**src/rtl/apb_pkg.sv**
```systemverilog
// Shared definitions for the APB round-robin requester: FSM state encoding and default bus widths.
package apb_pkg;

  localparam int unsigned APB_ADDR_W = 32;
  localparam int unsigned APB_DATA_W = 32;

  typedef enum logic [1:0] {
    IDLE   = 2'b00,
    SETUP  = 2'b01,
    ACCESS = 2'b10
  } apb_state_e;

endpackage

```
**src/rtl/apb_rr_arbiter.sv**
```systemverilog
// Combinational round-robin pick: search starts at i_ptr and wraps modulo NUM_REQ;
// the first requesting index wins and is returned as one-hot, index and valid.
module apb_rr_arbiter #(
  parameter int unsigned NUM_REQ = 4,
  parameter int unsigned PTR_W   = $clog2(NUM_REQ)
) (
  input  logic [NUM_REQ-1:0] i_req,
  input  logic [PTR_W-1:0]   i_ptr,
  output logic [NUM_REQ-1:0] o_grant_c,
  output logic [PTR_W-1:0]   o_idx_c,
  output logic               o_valid_c
);

  localparam int unsigned SUM_W = PTR_W + 1;

  logic [SUM_W-1:0] w_idx;

  // One extra bit keeps ptr+k from overflowing before the modulo wrap.
  always_comb begin
    o_grant_c = '0;
    o_idx_c   = '0;
    o_valid_c = 1'b0;
    w_idx     = '0;
    for (int unsigned k = 0; k < NUM_REQ; k++) begin
      w_idx = SUM_W'(i_ptr) + SUM_W'(k);
      if (w_idx >= SUM_W'(NUM_REQ)) begin
        w_idx = w_idx - SUM_W'(NUM_REQ);
      end
      if (!o_valid_c && i_req[w_idx[PTR_W-1:0]]) begin
        o_valid_c                   = 1'b1;
        o_idx_c                     = w_idx[PTR_W-1:0];
        o_grant_c[w_idx[PTR_W-1:0]] = 1'b1;
      end
    end
  end

endmodule

```
**src/rtl/apb_rr_requester.sv**
```systemverilog
// Round-robin arbiter plus APB requester FSM sharing one APB completer among NUM_REQ requesters.
// Optional ACCESS-phase timeout enabled by defining APB_TIMEOUT_EN.
module apb_rr_requester
  import apb_pkg::*;
#(
  parameter int unsigned NUM_REQ = 4,
  parameter int unsigned ADDR_W  = APB_ADDR_W,
  parameter int unsigned DATA_W  = APB_DATA_W,
  parameter int unsigned TIMEOUT = 16
) (
  input  logic                      pclk,
  input  logic                      preset,
  input  logic [NUM_REQ-1:0]        req,
  input  logic [NUM_REQ-1:0]        req_write,
  input  logic [NUM_REQ*ADDR_W-1:0] req_addr,
  input  logic [NUM_REQ*DATA_W-1:0] req_wdata,
  output logic [NUM_REQ-1:0]        done,
  output logic [DATA_W-1:0]         rsp_rdata,
  output logic                      rsp_err,
  output logic                      psel,
  output logic                      penable,
  output logic                      pwrite,
  output logic [ADDR_W-1:0]         paddr,
  output logic [DATA_W-1:0]         pwdata,
  input  logic                      pready,
  input  logic [DATA_W-1:0]         prdata,
  input  logic                      pslverr
);

  localparam int unsigned PTR_W = $clog2(NUM_REQ);

  if (NUM_REQ < 2 || NUM_REQ > 8 || TIMEOUT < 1) begin : g_bad_cfg
    $error("apb_rr_requester: NUM_REQ must be 2..8 and TIMEOUT at least 1");
  end

  apb_state_e          r_state,    w_state_nxt;
  logic [PTR_W-1:0]    r_rr_ptr,   w_rr_ptr_nxt;
  logic [NUM_REQ-1:0]  r_owner_oh, w_owner_nxt;
  logic                r_psel,     w_psel_nxt;
  logic                r_penable,  w_penable_nxt;
  logic                r_pwrite,   w_pwrite_nxt;
  logic [ADDR_W-1:0]   r_paddr,    w_paddr_nxt;
  logic [DATA_W-1:0]   r_pwdata,   w_pwdata_nxt;
  logic [NUM_REQ-1:0]  r_done,     w_done_nxt;
  logic [DATA_W-1:0]   r_rdata,    w_rdata_nxt;
  logic                r_err,      w_err_nxt;

  logic [NUM_REQ-1:0]  w_arb_req;
  logic [NUM_REQ-1:0]  w_arb_grant;
  logic [PTR_W-1:0]    w_arb_idx;
  logic                w_arb_valid;
  logic                w_launch;
  logic                w_sel_write;
  logic [ADDR_W-1:0]   w_sel_addr;
  logic [DATA_W-1:0]   w_sel_wdata;

  // The finishing requester is ignored on its completing cycle and while its done is showing.
  assign w_arb_req = req & ~(r_done | ((r_state == ACCESS) ? r_owner_oh : '0));

  apb_rr_arbiter #(
    .NUM_REQ (NUM_REQ),
    .PTR_W   (PTR_W)
  ) u_arb (
    .i_req     (w_arb_req),
    .i_ptr     (r_rr_ptr),
    .o_grant_c (w_arb_grant),
    .o_idx_c   (w_arb_idx),
    .o_valid_c (w_arb_valid)
  );

  // Request fields of the current winner.
  always_comb begin
    w_sel_write = 1'b0;
    w_sel_addr  = '0;
    w_sel_wdata = '0;
    for (int i = 0; i < int'(NUM_REQ); i++) begin
      if (w_arb_grant[i]) begin
        w_sel_write = req_write[i];
        w_sel_addr  = req_addr[i*ADDR_W +: ADDR_W];
        w_sel_wdata = req_wdata[i*DATA_W +: DATA_W];
      end
    end
  end

`ifdef APB_TIMEOUT_EN
  localparam int unsigned CNT_W = $clog2(TIMEOUT + 1);

  logic [CNT_W-1:0] r_to_cnt;
  logic             w_timeout;

  // Counts ACCESS cycles of the current transfer; cleared on every SETUP.
  always_ff @(posedge pclk or posedge preset) begin
    if (preset) begin
      r_to_cnt <= '0;
    end else if (r_state == SETUP) begin
      r_to_cnt <= '0;
    end else if (r_state == ACCESS) begin
      r_to_cnt <= r_to_cnt + CNT_W'(1);
    end
  end

  assign w_timeout = (r_state == ACCESS) && !pready && (r_to_cnt == CNT_W'(TIMEOUT - 1));
`endif

  // Next-state and next-output logic.
  always_comb begin
    w_state_nxt   = r_state;
    w_rr_ptr_nxt  = r_rr_ptr;
    w_owner_nxt   = r_owner_oh;
    w_psel_nxt    = r_psel;
    w_penable_nxt = r_penable;
    w_pwrite_nxt  = r_pwrite;
    w_paddr_nxt   = r_paddr;
    w_pwdata_nxt  = r_pwdata;
    w_done_nxt    = '0;
    w_rdata_nxt   = r_rdata;
    w_err_nxt     = r_err;
    w_launch      = 1'b0;

    case (r_state)
      IDLE: begin
        w_psel_nxt    = 1'b0;
        w_penable_nxt = 1'b0;
        w_launch      = w_arb_valid;
      end
      SETUP: begin
        w_penable_nxt = 1'b1;
        w_state_nxt   = ACCESS;
      end
      ACCESS: begin
        if (pready) begin
          w_done_nxt    = r_owner_oh;
          w_rdata_nxt   = r_pwrite ? '0 : prdata;
          w_err_nxt     = pslverr;
          w_psel_nxt    = 1'b0;
          w_penable_nxt = 1'b0;
          w_state_nxt   = IDLE;
          w_launch      = w_arb_valid;
        end
`ifdef APB_TIMEOUT_EN
        else if (w_timeout) begin
          w_done_nxt    = r_owner_oh;
          w_rdata_nxt   = '0;
          w_err_nxt     = 1'b1;
          w_psel_nxt    = 1'b0;
          w_penable_nxt = 1'b0;
          w_state_nxt   = IDLE;
        end
`endif
      end
      default: begin
        w_psel_nxt    = 1'b0;
        w_penable_nxt = 1'b0;
        w_state_nxt   = IDLE;
      end
    endcase

    // Grant: latch the winner's fields and start SETUP (back-to-back when coming from ACCESS).
    if (w_launch) begin
      w_state_nxt   = SETUP;
      w_psel_nxt    = 1'b1;
      w_penable_nxt = 1'b0;
      w_pwrite_nxt  = w_sel_write;
      w_paddr_nxt   = w_sel_addr;
      w_pwdata_nxt  = w_sel_wdata;
      w_owner_nxt   = w_arb_grant;
      w_rr_ptr_nxt  = (w_arb_idx == PTR_W'(NUM_REQ - 1)) ? '0 : w_arb_idx + PTR_W'(1);
    end
  end

  always_ff @(posedge pclk or posedge preset) begin
    if (preset) begin
      r_state <= IDLE;
    end else begin
      r_state <= w_state_nxt;
    end
  end

  always_ff @(posedge pclk or posedge preset) begin
    if (preset) begin
      r_rr_ptr   <= '0;
      r_owner_oh <= '0;
      r_psel     <= 1'b0;
      r_penable  <= 1'b0;
      r_pwrite   <= 1'b0;
      r_paddr    <= '0;
      r_pwdata   <= '0;
      r_done     <= '0;
      r_rdata    <= '0;
      r_err      <= 1'b0;
    end else begin
      r_rr_ptr   <= w_rr_ptr_nxt;
      r_owner_oh <= w_owner_nxt;
      r_psel     <= w_psel_nxt;
      r_penable  <= w_penable_nxt;
      r_pwrite   <= w_pwrite_nxt;
      r_paddr    <= w_paddr_nxt;
      r_pwdata   <= w_pwdata_nxt;
      r_done     <= w_done_nxt;
      r_rdata    <= w_rdata_nxt;
      r_err      <= w_err_nxt;
    end
  end

  assign done      = r_done;
  assign rsp_rdata = r_rdata;
  assign rsp_err   = r_err;
  assign psel      = r_psel;
  assign penable   = r_penable;
  assign pwrite    = r_pwrite;
  assign paddr     = r_paddr;
  assign pwdata    = r_pwdata;

endmodule
```
**config.mk**
```make
export PLATFORM = ihp-sg13g2
export DESIGN_NAME = apb_rr_requester
export DESIGN_NICKNAME = d
export VERILOG_FILES = /design/src/rtl/apb_pkg.sv /design/src/rtl/apb_rr_arbiter.sv /design/src/rtl/apb_rr_requester.sv
export SDC_FILE = /design/constraint.sdc
export NUM_CORES = 1
export LEC_CHECK = 0
export BUFFER_PORTS_ARGS = -buffer_cell sg13g2_buf_2
export CAP_MARGIN = 30
export CELL_PAD_IN_SITES_DETAIL_PLACEMENT = 0
export CELL_PAD_IN_SITES_GLOBAL_PLACEMENT = 1
export CORE_MARGIN = 20
export CORE_UTILIZATION = 32
export DETAILED_ROUTE_END_ITERATION = 16
export HOLD_SLACK_MARGIN = 0.12
export PLACE_DENSITY = 0.9
export SLEW_MARGIN = 20
export SYNTH_ARGS = -nofsm -noshare
export SYNTH_HDL_FRONTEND = slang
export SYNTH_SLANG_ARGS = --single-unit
```
**constraint.sdc**
```tcl
create_clock -name pclk -period 3.4 [get_ports pclk]
set_clock_uncertainty 0.15 [all_clocks]
set_input_delay 1.02 -clock pclk [delete_from_list [all_inputs] [get_ports pclk]]
set_output_delay 1.02 -clock pclk [all_outputs]
set_load 0.05 [all_outputs]
```
# Word level (Yosys, flattened, before mapping)
# Cells that the tools add are included.
# totals
wordCells	116
input_bits	300
ff_bits	112
output_inout_bits	104
# op_classes
order_cmp	12
eq_ne	6
reduce_logical	14
n_bitwise	6
add_sub_neg	8
mux	59
# op_table
cell	count
$mux 32	9
$mux 4	7
$mux 2	11
$mux 1	20
$or 4x4->4	4
$lt 2x3->1 const B	4
$ge 3x3->1 const B	3
$bmux 1 s2	4
$demux 1 s2	4
$ge 2x1->1 const B	4
$sub 2x1->2 const B	4
$logic_and 1x1->1	7
$add 2x2->3 const B	2
$pmux 1 s2	3
$pmux 2 s3	1
$reduce_and 2->1	3
$and 4x4->4	1
$eq 2x2->1 const B	2
$ne 2x2->1 const B	2
$not 4->4	1
$add 2x1->3 const B	1
$ge 2x3->1 const B	1
$logic_not 1->1	3
$ne 3x3->1 const B	1
3 further kinds	3

# Logic depth before layout (Yosys ltp)
# Gate-level depths: netlist of run 1.
# logic_depth
word_depth	21
depth_mapped	12
ltp_nobuf	7

# Modules after synthesis
# Synthesis of run 1 repeated with hierarchy kept, for this count alone.
# hier_totals
hier_cells	811
hier_area_um2	11791.8
# modules_own_cells
module	seq_area_each_um2	area_each_um2	cells_each	instances
apb_rr_requester	5486.7	11479.7	779	1
apb_rr_arbiter	0.0	312.1	32	1

# Worst setup path before layout of run 1
# No wires, ideal clock.
# synth_timing
kind	input to register
from	input port req[0]
to	register r_paddr[10], in the netlist paddr[10]
slack_ps	1127
setup_time_ps	125
required_time_ps	3125
arrival_ps	1999
cell_stages	9
path_buffers	3
path_cell_list	nor2b_1 -> a22oi_1 -> o21ai_1 -> buf_4 -> nand2_1 -> buf_8 -> buf_8 -> a221oi_1 -> o21ai_1
# synth_via
elab_chain_len	17
word_cells_on_any_way	32
classes_between	22 x mux; 4 x bitwise; 6 x reduce/logical
# synth_rtl
element	line_no	source
start, declared	apb_rr_requester.sv:13	input logic [NUM_REQ-1:0] req,
$and 4x4->4 (*)	apb_rr_requester.sv:58	assign w_arb_req = req & ~(r_done | ((r_state == ACCESS) ? r_owner_oh : '0));
$bmux 1 s2	apb_rr_arbiter.sv:29	if (!o_valid_c && i_req[w_idx[PTR_W-1:0]]) begin
$mux 1 (implied by the code)	apb_rr_arbiter.sv:29	
$mux 1	apb_rr_arbiter.sv:29	
$logic_not 1->1	apb_rr_arbiter.sv:29	
$logic_and 1x1->1	apb_rr_arbiter.sv:29	
$mux 1	apb_rr_arbiter.sv:29	
$logic_not 1->1	apb_rr_arbiter.sv:29	
$logic_and 1x1->1	apb_rr_arbiter.sv:29	
$mux 1	apb_rr_arbiter.sv:29	
$logic_not 1->1	apb_rr_arbiter.sv:29	
$logic_and 1x1->1	apb_rr_arbiter.sv:29	
$mux 4	apb_rr_arbiter.sv:29	
$mux 32 (4 in series)	apb_rr_requester.sv:77	if (w_arb_grant[i]) begin
end signal, assigned	apb_rr_requester.sv:197	r_paddr <= w_paddr_nxt;
end, declared	apb_rr_requester.sv:42	logic [ADDR_W-1:0] r_paddr, w_paddr_nxt;
# Mark *: on every way between the ends. The rest lies on a longest branch, timed or not. The select of a mux whose other input is x is not followed.
# A chain may end at the register's enable or synchronous reset.

# Worst setup path in the final report of run 1
# layout_timing
from	input port req[0]
to	register r_paddr[23], in the netlist paddr[23]
# Same word-level chain as after synthesis.

==> impl_results.md, run 1 <==
- Final Hold Vio Count: 0
- Mapped Nets: ~1000
- Post_cts resized: 0
- Row cnt: 50
- WP data required: 3.42 ns
- Initial antenna violation count: 0
- Sequential fraction of the synthesis area: 0.458
- Post-synthesis cell count: roughly 740
- Synthesized area per cell: about 16 µm²
- Tcrit/Tclk final: 0.779
- Worst Tran Pin Value: 0.530 ns
- Starting Density: 0.328
- CTS Buf Count: 17
- CP Max Fanout: 8
- CTS tree: built
- Fmax: 377 MHz
- Max-fanout violation count: 1
- Post-synth cell types: 27
- Placed Instance Area: around 0.016 mm²
- Total global routing overflow: 0
- Number of global-route vias before repair: 7941
- Die X: 233 µm
- Via count: 7455
- Final worst slack: around 0.75 ns
- Max clock buf depth: 2
- Initial DRT Pass Iterations: 4
- Ant. Diodes: 0
- H-Tree Depth: 4
- Slew Limit Headroom: 0.788
- Initial DRC count: around 460
- N_taps: 0
- Wire per inst: 33.6 µm
- Vias/cell: 6.19
- Root Buffer: buf_8
- Worst EP arrival: 2.66 ns
- Total power: ~0.0075 W
- Global-route wire length before repair: 58.7 mm
- Power per cell area: approximately 460 mW/mm²
- DRC violations left: 0
- P&R area growth vs syn: 36.5%
- # Max-Cap Violations: 0
- CP Class: primary input to flip-flop
- CTS clk-pin slew, worst paths: 0.03 ns
- Postcts setup bufs: 0
- VDD IR max: 8.07 mV
- # port buffers: 403
- Core area: ~0.036 mm²
- Area of the mapped netlist: 0.0120 mm²
- Finished Cell Area: 0.0164 mm²
- Final WL: 40.5 mm
- Gr usage total: 0.0953
- Min Tclk post-route: 2.65 ns
- Largest net degree at the start of global routing: 17
- Worst Setup End Kind: flip-flop
- Outcome: finished, violations left
- DP Worst Slack: 0.498 ns
- Antenna-violating nets left: 0
- Share of cells above drive strength 1: 0.361
- Routability cong.: 0.651
- Multi-input logic area: 0.00542 mm²
- Final-report max-slew violation count: 0
- Ys Warns: 1
- Die height: 233 µm
- Flops & latches, synth: 112
- Clk sink count: 112
- Detailed placement HPWL: 34.6 mm
- Crit start category: primary input
- Nets: 1507
- Hold Crit Class: flip-flop to flip-flop
- Clock Latency Late Sink: 0.30 ns
- Setup TNS: 0 ns
- Setup Viol. Count Final: 0
- FILL cells: ~2200
- FF+latch area: 0.00549 mm²
- Failing checks: max-fanout violations
- RSZ-0062 raised after global routing: no
- DIE AREA: between 0.05 and 0.06 mm²
- Leakage: 1360 nW
- Top-level port count: around 400
- CTS Hold Bufs: 0
-- critical path: stages --
cell and delay (ns):
buf_2 0.06, nor2b_1 0.19, nand3_1 0.21, nand3b_1 0.30, nand2_1 0.12, buf_1 0.21
buf_1 0.13, buf_1 0.18, a221oi_1 0.13, o21ai_1 0.11
-- layer usage --
layer / vias up / GRT usage / wire (µm)
Metal1: 3751 / - / -
Metal2: 3491 / 0.221 / 19800
Metal3: 213 / 0.164 / 19400
Metal4: 0 / 0.00160 / 1280
Metal5: - / 0 / 0
-- cell usage after synthesis --
library cell	n	share of area
and2_1	10	0.0076
and4_1	2	0.0024
a22oi_1	66	0.060
nand2_1	42	0.025
and3_1	4	0.0042
a21oi_1	12	0.0091
nand3_1	20	0.015
buf_8	15	0.030
dfrbpq_1	112	0.46
nor2_1	64	0.039
buf_2	20	0.015
a21o_2	1	0.0012
nor2b_2	3	0.0032
nor2b_1	9	0.0068
mux2_1	3	0.0045
nor3_1	1	0.00076
inv_2	1	0.00061
o21ai_1	110	0.083
inv_1	17	0.0077
nand3b_1	6	0.0064
nand4_1	6	0.0055
nor2_2	2	0.0018
buf_1	24	0.015
a21o_1	68	0.072
buf_4	18	0.022
nand2b_1	37	0.028
a221oi_1	63	0.076
-- placed cells by master (no fill, tap or decap), types with 3 or more instances in the layout --
| cell type | netlist | routed |
|---|---|---|
| a21o_1 | 68 | 68 |
| and2_1 | 10 | 10 |
| inv_1 | 17 | 17 |
| nand3b_1 | 6 | 6 |
| a221oi_1 | 63 | 63 |
| buf_2 | 20 | 409 |
| buf_16 | 0 | 16 |
| o21ai_1 | 110 | 110 |
| nor2b_2 | 3 | 3 |
| a21oi_1 | 12 | 12 |
| nand4_1 | 6 | 6 |
| and3_1 | 4 | 4 |
| buf_1 | 24 | 118 |
| dfrbpq_1 | 112 | 112 |
| a22oi_1 | 66 | 66 |
| nand2_1 | 42 | 42 |
| nor2b_1 | 9 | 9 |
| nand3_1 | 20 | 20 |
| nand2b_1 | 37 | 37 |
| mux2_1 | 3 | 3 |
| nor2_1 | 64 | 64 |
-- final timing paths --
check | start | endpoint | slack (ns) | cells past startpoint
max | req[0] | paddr[23]$_DFFE_PP0P_ | 0.75 | 10
min | rsp_rdata[16]$_DFFE_PP0P_ | rsp_rdata[16]$_DFFE_PP0P_ | 0.13 | 2
max reg2reg | r_state[0]$_DFFE_PP0P_ | paddr[23]$_DFFE_PP0P_ | 1.20 | 10
min reg2reg | rsp_rdata[16]$_DFFE_PP0P_ | rsp_rdata[16]$_DFFE_PP0P_ | 0.13 | 2
max in group asynchronous | preset | rsp_rdata[23]$_DFFE_PP0P_ | 1.49 | 5
min in group asynchronous | preset | pwdata[12]$_DFFE_PP0P_ | 0.92 | 2
-- final cells by class --
cell class | instances | share of cell area
sequential | 112 | 0.336
multi-input combinational | 529 | 0.332
timing repair buffer | 529 | 0.281
clock buffer | 17 | 0.0458
inverter | 18 | 0.00610
-- stage by stage --
stage               utilization  hold slack, ns  cells
global placement          0.428           0.121   1188
floorplan                     -           0.115    736
global route              0.448           0.148   1205
detailed placement        0.428           0.126   1188
CTS                       0.448           0.134   1205
finish                    0.448           0.134   1205
-- state kept, by name, indices dropped and copies added, names as in the netlist --
| register | flops |
|---|---|
| done | 4 |
| paddr | 32 |
| penable | 1 |
| psel | 1 |
| pwdata | 32 |
| pwrite | 1 |
| r_owner_oh | 4 |
| r_rr_ptr | 2 |
| r_state | 2 |
| rsp_err | 1 |
| rsp_rdata | 32 |
-- power breakdown --
part / switching [W] / total (W) / internal (W)
clock network: 0.000372 / 0.00108 / 0.000704
registers: 0.000223 / 0.00293 / 0.00270
logic: 0.00231 / 0.00349 / 0.00118
total: 0.00291 / 0.00749 / 0.00459
-- cells by family (layout without fill, tap and decap cells) --
| family | Yosys count | count (layout) | share of synthesized area |
|---|---|---|---|
| AO/OA/AOI/OAI | 320 | 320 | 0.302 |
| AND/OR/NAND/NOR | 206 | 206 | 0.146 |
| flip-flops | 112 | 112 | 0.458 |
| buffers and inverters | 95 | 564 | 0.0894 |
| multiplexers | 3 | 3 | 0.00455 |
(Power assumes the default switching activity.)
==> run 2, diff against run 1 <==
- CORE_UTILIZATION: 32 -> 35
- PLACE_DENSITY: 0.9 -> 0.93
- clock period: 3.4 -> 2.5 ns (I/O delays scaled with it)
==> run 2 against run 1 <==
Net effect:
- the flow still finishes with violations (max-fanout violations)
- worst setup slack worse by 0.40 ns
- worst hold slack worse by 0.0017 ns
- combinational power up 38%
- die area down 7.1%
- register-to-register slack worse by 0.73 ns
- critical path depth down 1
- sequential share of layout area down 0.10 points
- routed wire length up 3.3%
- sequential cell count unchanged
- first-iteration DRC count down 1.1%
- cell count up 0.17%
- largest power group unchanged
- highest routed layer is now Metal5
==> impl_results.md, run 2 (synthesis results as in run 1) <==
- Outcome: finished, violations left
- Failing checks: max-fanout violations
- Largest net degree at the start of global routing: 17 (unchanged)
- VDD IR max: 6.40 mV (-21%)
- DRC violations left: 0 (unchanged)
- Global-route wire length before repair: 61.1 mm (+4.2%)
- Worst Tran Pin Value: 0.283 ns (-0.248 ns)
- Post_cts resized: 0 (unchanged)
- Final-report max-slew violation count: 0 (unchanged)
- Postcts setup bufs: 0 (unchanged)
- Die X: 225 µm (-3.6%)
- Worst EP arrival: 2.18 ns (-0.48 ns)
- Min Tclk post-route: roughly 2.2 ns
- Row cnt: 48 (-4.0%)
- R2R depth: 9 (-1)
- CTS Buf Count: 17 (unchanged)
- Leading cell type in the layout, fill and taps excluded: buf_2
- Worst hold stages: 2 (unchanged)
- Leakage: 1180 nW (-13%)
- Total global routing overflow: 0 (unchanged)
- Core area: 0.0335 mm² (-8.1%)
- Detailed placement HPWL: 35.4 mm (+2.3%)
- Routability cong.: 0.672 (+3.3%)
- Nets: 1509 (+0.13%)
- Placed cell count: 1190 (+0.17%)
- Max clock buf depth: 2 (unchanged)
- CTS Hold Bufs: 0 (unchanged)
- Share of cells above drive strength 1: 0.365 (+0.00437)
- Fmax: 464 MHz
- Starting Density: 0.357 (+0.0288)
- Gr usage total: 0.107 (+0.0118)
- Number of global-route vias before repair: 8058 (+1.5%)
- Die height: 225 µm (-3.6%)
- WP data required: 2.52 ns (-0.90 ns)
- Hold Path End: rsp_rdata[12]$_DFFE_PP0P_
- Initial DRT Pass Iterations: 5 (+1)
- Ant. Diodes: 0 (unchanged)
- Flop2flop setup slack: 0.47 ns (-0.73 ns)
- Setup TNS: 0 ns (unchanged)
- RR Endpoint: pwdata[23]$_DFFE_PP0P_
- Non-filler cells, final: 1207 (+0.17%)
- H-Tree Depth: 4 (unchanged)
- CP Max Fanout: 8 (unchanged)
- Final WL: 41.8 mm (+3.3%)
- # Max-Cap Violations: 0 (unchanged)
- Commonest cells after routing, fill and taps aside: buf_2 (413), buf_1 (115), dfrbpq_1 (112), o21ai_1 (110), a21o_1 (68)
- P&R area growth vs syn: 36.9%
- Power per cell area: 626 mW/mm² (+37%)
- FILL cells: 1985 (-12%)
- Clk sink count: 112 (unchanged)
- Initial DRC count: 453 (-1.1%)
- DIE AREA: 0.0506 mm² (-7.1%)
- Final Hold Vio Count: 0 (unchanged)
- Clock Latency Late Sink: 0.30 ns (about the same)
- Hold Startpoint: rsp_rdata[12]$_DFFE_PP0P_
- Wire per inst: 34.7 µm (+3.2%)
- Hold Crit Class: flip-flop to flip-flop
- Via count: 7726 (+3.6%)
- Initial antenna violation count: 0 (unchanged)
- CTS clk-pin slew, worst paths: 0.03 ns (about the same)
- N_taps: 0 (unchanged)
- R2r startpoint: r_state[1]$_DFFE_PP0P_
- Vias/cell: 6.40 (+3.5%)
- Crit start category: primary input
- Tcrit/Tclk final: 0.862
- Top-level port count: 404 (unchanged)
- Max-fanout violation count: 1 (unchanged)
- Antenna-violating nets left: 0 (unchanged)
- CP Class: primary input to flip-flop
- Worst Setup End Kind: flip-flop
- Root Buffer: buf_8
- RSZ-0062 raised after global routing: no
- # port buffers: 403 (unchanged)
- Slew Limit Headroom: 0.887 (+0.0987)
- CTS tree: built
- Setup Viol. Count Final: 0 (unchanged)
-- run 2: changes by cell type in the layout (fill, tap and decap cells not counted) --
cell	change
inv_2	+1
buf_1	-3
buf_8	+2
inv_1	-1
buf_4	-1
buf_2	+4
-- run 2: worst max path at each step --
| stage | slack [ns] | end | from | depth (start not counted) |
|---|---|---|---|---|
| 3_3_place_gp | 0.09 | paddr[11]$_DFFE_PP0P_ | req[0] | 9 |
| 2_1_floorplan | 0.41 | done[0]$_DFF_PP0_ | preset | 1 |
| 3_5_place_dp | 0.06 | paddr[20]$_DFFE_PP0P_ | req[0] | 9 |
| 5_1_grt | 0.17 | paddr[11]$_DFFE_PP0P_ | req[0] | 9 |
| 4_1_cts | 0.37 | paddr[11]$_DFFE_PP0P_ | req[0] | 9 |
| 6_report | 0.35 | paddr[28]$_DFFE_PP0P_ | req[0] | 9 |
-- run 2: worst max-delay path: stages --
cell and delay, ns:
buf_2 0.06, nor2b_1 0.18, a22oi_1 0.19, o21ai_1 0.18, nand2_1 0.18, buf_2 0.19, buf_1 0.15, a221oi_1 0.18
o21ai_1 0.11
-- run 2: stage by stage --
stage                     power, W   util  hold WS (ns)  instance area [µm²]  setup slack (ns)
after floorplan            0.00743      -         0.115                12000             0.411
after global placement     0.00871  0.467         0.121                15700            0.0883
after detailed placement   0.00878  0.467         0.124                15700            0.0580
after CTS                   0.0103  0.489         0.134                16400             0.368
after global routing        0.0108  0.489         0.151                16400             0.173
final                       0.0103  0.489         0.132                16400             0.346
-- run 2: routing by layer --
layer / GRT usage / wire (µm) / vias to the layer above
Metal5: 0 / 41 / -
Metal4: 0.000604 / 1530 / 9
Metal3: 0.195 / 21400 / 277
Metal2: 0.236 / 18900 / 3685
Metal1: - / - / 3755
-- run 2: area by class of cell --
type | count | area (µm²) | share of cell area
Inverter | 18 | 102 | 0.00619
Clock buffer | 17 | 749 | 0.0457
Multi-Input combinational cell | 529 | 5420 | 0.331
Timing Repair Buffer | 531 | 4640 | 0.283
Sequential cell | 112 | 5490 | 0.335
-- run 2: where the power goes --
group	internal, W	switching [W]	total, W
sequential	0.00368	0.000308	0.00398
combinational	0.00163	0.00318	0.00481
clock	0.000959	0.000524	0.00148
total	0.00626	0.00401	0.0103
==> run 3, diff against run 2 <==
- BUFFER_PORTS_ARGS: -buffer_cell sg13g2_buf_2 -> unset
- CORE_UTILIZATION: 35 -> 47
- DONT_BUFFER_PORTS: unset -> 1
==> run 3 against run 2 <==
Net effect:
- the run still ends with max-fanout violations unresolved
- largest power group is now registers
- sequential share of layout area rose by 9.3 points
- critical path depth did not move
- die area fell by 21%
- clock power is essentially flat
- count of clock-buffer cells in the layout unchanged
- power fell by 6.9%
- sequential cell count is the same
- register-to-register slack about the same
==> impl_results.md, run 3 (synthesis results as in run 1) <==
- Crit start category: primary input
- Min Tclk post-route: 2.08 ns (-0.0752 ns)
- Post_cts resized: 0 (unchanged)
- Core area: 0.0247 mm² (-26%)
- Sw Pwr: 0.00380 W (-5.2%)
- Leakage: 820 nW (-30%)
- Critical Path Start: req[0]
- Largest net degree at the start of global routing: 17 (unchanged)
- R2r startpoint: r_state[0]$_DFFE_PP0P_
- Final Hold Vio Count: 0 (unchanged)
- WP data required: 2.52 ns (about the same)
- DRC violations left: 0 (unchanged)
- Setup Viol. Count Final: 0 (unchanged)
- Max-fanout violation count: 1 (unchanged)
- Gate power share: 0.277 (-0.191)
- Fmax: 481 MHz (+3.6%)
- Detailed placement HPWL: 30.6 mm (-14%)
- Initial antenna violation count: 0 (unchanged)
- Top-level port count: 404 (unchanged)
- H-Tree Depth: 4 (unchanged)
- # port buffers: 0 (-100%)
- FILL cells: 1367 (-31%)
- Root Buffer: buf_8
- Die height: 200 µm (-11%)
- Vias/cell: 8.07 (+26%)
- Hold Crit Class: flip-flop to flip-flop
- N_taps: 0 (unchanged)
- Sw Ratio: 0.397 (+0.00701)
- Ant. Diodes: 0 (unchanged)
- Row cnt: 41 (-15%)
- Outcome: finished, violations left
- Global-route wire length before repair: 50.7 mm (-17%)
- Nets: 1110 (-26%)
- Worst hold stages: 2 (unchanged)
- Postcts setup bufs: 0 (unchanged)
- Slew Limit Headroom: 0.882 (-0.00511)
- Starting Density: 0.485 (+0.128)
- Failing checks: max-fanout violations
- Multi-input logic area: 0.00542 mm² (unchanged)
- Final-report max-slew violation count: 0 (unchanged)
- Final WL: 35.8 mm (-15%)
- Worst EP arrival: 2.10 ns (-0.08 ns)
- Gr usage total: 0.115 (+0.00827)
- Hold Startpoint: r_owner_oh[3]$_DFFE_PP0P_
- CTS Buf Count: 17 (unchanged)
- Routability cong.: 0.729 (+8.4%)
- P&R area growth vs syn: 7.03%
- Die X: 200 µm (-11%)
- CTS tree: built
- DP Worst Slack: 0.146 ns (+0.0885 ns)
- FF+latch area: 0.00549 mm² (unchanged)
- CTS clk-pin slew, worst paths: 0.03 ns (about the same)
- Total global routing overflow: 0 (unchanged)
- Wire per inst: 44.3 µm (+28%)
- CP Max Fanout: 8 (unchanged)
- Leading cell type in the layout, fill and taps excluded: buf_1
- Power per cell area: 746 mW/mm² (+19%)
- DIE AREA: 0.0399 mm² (-21%)
- Number of global-route vias before repair: 6246 (-22%)
- RSZ-0062 raised after global routing: no
- Initial DRC count: 464 (+2.4%)
- Clk pwr share: 0.151 (+0.007)
- Via count: 6519 (-16%)
- Int Pwr: 0.00577 W (-7.9%)
- Max clock buf depth: 2 (unchanged)
- Clock Latency Late Sink: 0.30 ns (about the same)
- Antenna-violating nets left: 0 (unchanged)
- Final worst slack: 0.421 ns (+0.0752 ns)
- Sequential power share: 0.572 (+0.184)
- Worst Tran Pin Value: 0.296 ns (+0.0128 ns)
- Initial DRT Pass Iterations: 5 (unchanged)
- CP Class: primary input to flip-flop
- Tcrit/Tclk final: 0.832 (-0.0301)
- # Max-Cap Violations: 0 (unchanged)
- Setup TNS: 0 ns (unchanged)
- CTS Hold Bufs: 0 (unchanged)
- VDD IR max: 11.4 mV (+79%)
- Commonest cells after routing, fill and taps aside: buf_1 (118), dfrbpq_1 (112), o21ai_1 (110), a21o_1 (68), a22oi_1 (66)
- Clk sink count: 112 (unchanged)
- Worst Setup End Kind: flip-flop
- R2R depth: 10 (+1)
- Share of cells above drive strength 1: 0.0483 (-0.317)
run 3: changes by cell type in the layout (fill, tap and decap cells not counted):
cell	previous run	this run
buf_1	115	118
buf_2	413	8
buf_8	3	6
run 3: cell type report:
class,instances,area share
clock buffers,17,0.0584
inverters,18,0.00793
multi-input cells,529,0.423
flip-flops and latches,112,0.428
repair buffers,132,0.0828
run 3: metrics by stage:
stage                     power [W]  hold WS [ns]  utilization  cells  cell area, µm²
after floorplan             0.00743         0.115            -    736           12000
after global placement      0.00796         0.142        0.489    791           12100
after detailed placement    0.00811         0.158        0.489    791           12100
after CTS                   0.00958         0.169        0.519    808           12800
after global routing         0.0100         0.180        0.519    808           12800
final                       0.00957         0.153        0.519    808           12800
run 3: worst paths after layout:
| path | end | slack [ns] |
|---|---|---|
| max | paddr[3]$_DFFE_PP0P_ | 0.42 |
| min | done[3]$_DFF_PP0_ | 0.15 |
| max reg2reg | paddr[17]$_DFFE_PP0P_ | 0.46 |
| min reg2reg | done[3]$_DFF_PP0_ | 0.15 |
| max in group asynchronous | pwdata[23]$_DFFE_PP0P_ | 1.16 |
| min in group asynchronous | rsp_rdata[1]$_DFFE_PP0P_ | 0.63 |
run 3: critical path, cell delays in order:
cell and delay (ns):
nor2b_1 0.18, a22oi_1 0.18, o21ai_1 0.16, nand2_1 0.09
buf_4 0.11, buf_1 0.16, buf_1 0.19, a221oi_1 0.17
o21ai_1 0.10
run 3: routing by layer:
metal | vias to the layer above | routed length (µm) | track usage
Metal5 | - | 58 | 0
Metal4 | 6 | 2840 | 0.0103
Metal3 | 462 | 16700 | 0.189
Metal2 | 3091 | 16200 | 0.273
Metal1 | 2960 | - | -
run 3: power groups by stage:
stage | registers, W | logic, W | clock network, W
floorplan | 0.00523 | 0.00220 | 0
finish | 0.00547 | 0.00265 | 0.00145
CTS | 0.00550 | 0.00261 | 0.00147
global route | 0.00555 | 0.00293 | 0.00153
detailed placement | 0.00551 | 0.00260 | 0
global placement | 0.00550 | 0.00247 | 0
